**config.mk**
```make
export PLATFORM = ihp-sg13g2
export DESIGN_NAME = wb_regfile
export DESIGN_NICKNAME = d
export VERILOG_FILES = /design/src/rtl/wb_regfile.sv
export SDC_FILE = /design/constraint.sdc
export NUM_CORES = 2
export LEC_CHECK = 0
export ABC_AREA = 1
export BUFFER_PORTS_ARGS = -buffer_cell sg13g2_buf_4
export CAP_MARGIN = 20
export CORE_UTILIZATION = 35
export DETAILED_ROUTE_END_ITERATION = 12
export GPL_ROUTABILITY_DRIVEN = 1
export HOLD_SLACK_MARGIN = 0.12
export PLACE_DENSITY_LB_ADDON = 0.1
export SETUP_SLACK_MARGIN = 0.15
export SLEW_MARGIN = 20
export SYNTH_ARGS = -nofsm -noshare
export SYNTH_HDL_FRONTEND = slang
export SYNTH_SLANG_ARGS = --single-unit
```
**constraint.sdc**
```tcl
create_clock -name clk_i -period 1.4 [get_ports clk_i]
set_input_delay 0.28 -clock clk_i [delete_from_list [all_inputs] [get_ports clk_i]]
set_output_delay 0.28 -clock clk_i [all_outputs]
set_load 0.03 [all_outputs]
```
**src/rtl/wb_regfile.sv**
```systemverilog
// Register file for the ID/WB stages: two combinational read ports, one write-back port.
// Optional macro WB_REGFILE_BYPASS_EN forwards a same-cycle commit onto matching read ports.
module wb_regfile #(
    parameter int unsigned DATA_W = 32,
    parameter int unsigned ADDR_W = 5
) (
    input  logic              clk_i,
    input  logic              rst_i,
    input  logic              RegWrite_i,
    input  logic              MemtoReg_i,
    input  logic [DATA_W-1:0] ALUout_i,
    input  logic [DATA_W-1:0] Memout_i,
    input  logic [ADDR_W-1:0] rd_addr_i,
    input  logic [ADDR_W-1:0] rs1_addr_i,
    input  logic [ADDR_W-1:0] rs2_addr_i,
    output logic [DATA_W-1:0] rs1_data_o,
    output logic [DATA_W-1:0] rs2_data_o,
    output logic [DATA_W-1:0] wb_data_o,
    output logic              wb_valid_o,
    output logic [ADDR_W-1:0] wb_addr_o
);

    localparam int unsigned REG_N = 2 ** ADDR_W;

    logic [DATA_W-1:0] regs [REG_N];
    logic              commit;
    logic [DATA_W-1:0] rs1_array;
    logic [DATA_W-1:0] rs2_array;

    // Write-back source mux and commit qualifier; index 0 is never written.
    always_comb begin
        wb_data_o = MemtoReg_i ? Memout_i : ALUout_i;
        commit    = RegWrite_i && (rd_addr_i != '0);
    end

    // Array and write-back status; reset overrides any simultaneous commit.
    always_ff @(posedge clk_i) begin
        if (rst_i) begin
            for (int i = 0; i < int'(REG_N); i++) begin
                regs[i] <= '0;
            end
            wb_valid_o <= 1'b0;
            wb_addr_o  <= '0;
        end else begin
            if (commit) begin
                regs[rd_addr_i] <= wb_data_o;
                wb_addr_o       <= rd_addr_i;
            end
            wb_valid_o <= commit;
        end
    end

    always_comb begin
        rs1_array = (rs1_addr_i == '0) ? '0 : regs[rs1_addr_i];
        rs2_array = (rs2_addr_i == '0) ? '0 : regs[rs2_addr_i];
    end

`ifdef WB_REGFILE_BYPASS_EN
    // commit already excludes index 0; reset suppresses forwarding.
    always_comb begin
        rs1_data_o = rs1_array;
        rs2_data_o = rs2_array;
        if (!rst_i && commit && (rd_addr_i == rs1_addr_i)) begin
            rs1_data_o = wb_data_o;
        end
        if (!rst_i && commit && (rd_addr_i == rs2_addr_i)) begin
            rs2_data_o = wb_data_o;
        end
    end
`else
    always_comb begin
        rs1_data_o = rs1_array;
        rs2_data_o = rs2_array;
    end
`endif

endmodule

```
# After elaboration in Yosys (flattened, before gate mapping)
# Memories as Yosys holds them, arrays and structs flattened.
# Index checks and enable logic that the tools add are counted.
# word_totals
latchBits	0
mem_bits_ro	0
register_bits	6
n_memories	1
mem_bits_rw	1024
# classes
n_mux	11
n_mul	0
n_bitwise	0
n_eq_ne	0
div_mod_pow	0
magnitude_cmp	0
addsub	0
reduce_logical	5
shift	0
# mem_list
name	depth	width	read_ports	rd_clocked_by_memory_dff	write_ports	line	rtl
regs	32	32	2	0	32	25	logic [DATA_W-1:0] regs [REG_N];
# op_table
cell	count
two-way mux 32 bit	4
OR reduction 32 bit	1
logical NOT 5 bit	2
two-way mux 1 bit	6
two-way mux 5 bit	1
nonzero test 5 bit	1
logical AND 1 bit	1

# Logic depth before layout (Yosys ltp)
# depth
ltp_word	7
ltp_mapped	14
ltp_nobuf	9

# Worst setup path before layout
# No wires, ideal clock.
# synth_path
kind	input -> output
from	in rs1_addr_i[3]
to	out rs1_data_o[19]
stages	12
setup_slack_ps	-133
required_time_ps	1120
arrival_time_ps	1253
cell_sequence	buf_4 -> nor2_2 -> nand2_1 -> buf_4 -> inv_1 -> buf_4 -> buf_4 -> nand2_1 -> nand3_1 -> nor2_1 -> nor2b_1 -> nor2_1
# synth_via
elab_chain_cells	2
# synth_lines
element	line	rtl
start, declared	14	input logic [ADDR_W-1:0] rs1_addr_i,
memory read (32 x 32 bit) / logical NOT 5 bit (equally long branches)	--	
two-way mux 32 bit (*)	54	rs1_array = (rs1_addr_i == '0) ? '0 : regs[rs1_addr_i];
end, declared	16	output logic [DATA_W-1:0] rs1_data_o,
# Every way passes the cells marked *; elsewhere a longest branch is shown, timed or not.

==> impl_metrics.ini <==
[status]
status = finished, violations left
violations = fanout limit, setup timing

[yosys]
synth_area_sq_um = 112000
synthCells = 8412
synth_cell_types = 26
synth_seq_cells = 998
ys_warn_count = 1
yosysSeqAreaShare_pct = 43.5
syn_area_per_cell_sq_um = 13.4

[global_routing]
grt_pass1_wl_microns = 587000
grt_pass1_vias = 65608
use_metal4_pct = 0.958
use_metal3_pct = 26.2
grt_most_used_layer = Metal2
use_metal2_pct = 32.8
overflow = 0
grt_usage_pct = 14.9
antenna_found_initial = 1
grt_max_degree = 17

[critical_path]
arrival_ns = 2.28
crit_type = reg -> reg
path_max_fanout = 2
required_ns = 1.71
reg2reg_slack_ns = -0.57
crit_path_end_kind = flip-flop
cp-start-kind = flip-flop

[die]
start_util_pct = 35.2
die_width_microns = 602
core-area_sq_um = 319000
die_h_microns = 602
io_pins = 185
taps = 0
rows = 149
dieArea_sq_um = 362000

[timing]
max-slew-margin-rel_pct = 85.6
grt_setup_unrepaired = yes
hold_viol = 0
tns_ns = -38.66
finalMaxSlewViolations = 0
setup_viol = 442
timing.final.ws_setup_ns = -0.573
min_period_ns = 1.97
worst_pin_slew_ns = 0.362
fmax_ghz = 0.507
drv_fanout = 1
min_period_over_period_pct = 141
skew_ns = 0

[clock_network]
htree_levels = 5
cts.sink_count = 998
cts_tree = done
cts_root_buffer = buf_16
cts-buffers-inserted = 174
clock_path_buffers = 4
clock_latency_ns = 0.44
clkSlewWorstSetupHoldPaths_ns = 0.03

[route]
ant_nets = 0
dr.pass1.iters = 5
vias = 67715
via_per_inst = 6.14
routedWlPerCell_microns = 39.0
drc = 0
drt_iter0_drc = 5291
wl_microns = 430000

[final_layout]
finish.instance_area_sq_um = 160000
layout.nets = 11103
final_layout_size_suffix_gt1_share_pct = 22.3
layout-area-overhead-vs-synth_pct = 42.2

[place]
port_buffers = 184
place_area_sq_um = 142000
gp_congestion = 0.510
hpwl_microns = 336000

[run]
cap_violations = 0

[power_and_ir_drop]
peakVddDrop_uv = 56900
power.density_nw_per_um2 = 487
p_leak_nw = 11200

[min_path]
hold_class = in -> reg
-- critical path: stages (launching register included) --
cell and delay [ns]:
dfrbpq_1 0.18, inv_2 0.03, buf_2 0.07, buf_1 0.07
buf_1 0.07, buf_1 0.06, buf_1 0.06, buf_1 0.07
buf_1 0.06, buf_1 0.06, buf_1 0.07, buf_2 0.08
buf_2 0.08, buf_1 0.06, buf_1 0.06, buf_2 0.07
buf_1 0.06, buf_1 0.07, buf_1 0.06, buf_1 0.06
buf_1 0.07, buf_1 0.07, buf_1 0.07, buf_2 0.08
buf_2 0.08, o21ai_1 0.08
-- synthesized netlist by cell type (all sizes together) --
cell type | instances | area (sq um)
nand2 | 1880 | 13600
nand4 | 2 | 21.8
a21o | 2 | 25.4
dfrbpq | 998 | 48900
a22oi | 152 | 1650
buf | 860 | 10200
nor3 | 13 | 118
and2 | 1 | 9.07
a21oi | 816 | 7400
nor2b | 94 | 875
inv | 837 | 4600
nand3b | 2 | 25.4
o21ai | 1394 | 12600
nand2b | 62 | 562
tiehi | 1 | 7.26
nand3 | 1034 | 9380
nor2 | 223 | 1640
mux2 | 41 | 744
-- cell families after synthesis --
logic type | Yosys count | synth area share (%)
muxes | 41 | 0.662
and+or+nand+nor | 3311 | 23.4
other | 1 | 0.00646
buffers and inverters | 1697 | 13.1
AOI/OAI and AO/OA | 2364 | 19.3
DFF | 998 | 43.5
-- path summary, 6_finish.rpt --
path / startpoint / endpoint / depth (start not counted)
hold / removal: RegWrite_i / wb_addr_o[3] / 4
setup / recovery: regs[2][16] / regs[2][16] / 25
setup reg to reg: regs[2][16] / regs[2][16] / 25
hold reg to reg: regs[24][13] / regs[24][13] / 2
-- stage by stage --
step	setup WS, ns	hold WS [ns]	utilization, %	cells	power [mW]
3_3_place_gp	-0.719	0.279	44.5	10629	48.0
2_1_floorplan	0.00345	0.269	-	9409	43.3
3_5_place_dp	-0.948	0.284	44.5	10633	48.0
5_1_grt	-0.664	0.136	50.1	11022	79.5
4_1_cts	-0.576	0.133	49.4	10980	77.3
6_report	-0.573	0.228	50.1	11023	77.8
-- metal layers --
layer   up-vias  routed length (microns)
Metal1    32747                        -
Metal2    32091                   197000
Metal5        -                     1110
Metal3     2802                   206000
Metal4       75                    26000
-- what timing repair did --
action / CTS / global route
resized for setup: 846 / 280
pin swaps: 253 / 200
hold buffers: 7 / 2
setup buffers: 162 / 42
endpoints found under the setup margin: 91 / 1080
hold endpoints to repair: 6 / 5
-- layout by cell type, fill, tap and decap left out, types with 92 or more instances in the layout --
master | netlist | layout
o21ai_1 | 1394 | 1394
a22oi_1 | 152 | 152
buf_16 | 29 | 431
inv_2 | 20 | 109
buf_8 | 73 | 630
nand3_1 | 1034 | 1034
tiehi | 1 | 998
buf_4 | 138 | 315
nand2_1 | 1880 | 1788
a21oi_2 | 0 | 176
a21oi_1 | 816 | 640
buf_1 | 281 | 705
nor2_2 | 5 | 160
dfrbpq_1 | 998 | 936
inv_1 | 816 | 706
nand2_2 | 0 | 92
buf_2 | 339 | 384
-- registers in the layout, indices dropped and copies added (netlist names) --
signal,flops
regs,992
wb_addr_o,5
wb_valid_o,1
-- final cells by class --
type                    count  area (sq um)
fillers                 18807        159000
flip-flops and latches    998         49000
tie cells                 998          7240
multi-input cells        5716         50900
diodes                      1          5.44
clock buffers             177          8030
clock inverters             1          7.26
inverters                 837          4960
repair buffers           2295         39700
-- power by group --
part / total (mW) / internal [mW] / switching [mW]
clock: 28.5 / 18.4 / 10.1
sequential: 39.0 / 38.9 / 0.0956
combinational: 10.2 / 4.59 / 5.65
total: 77.8 / 62.0 / 15.8
Power figures use the tool's default switching activity.
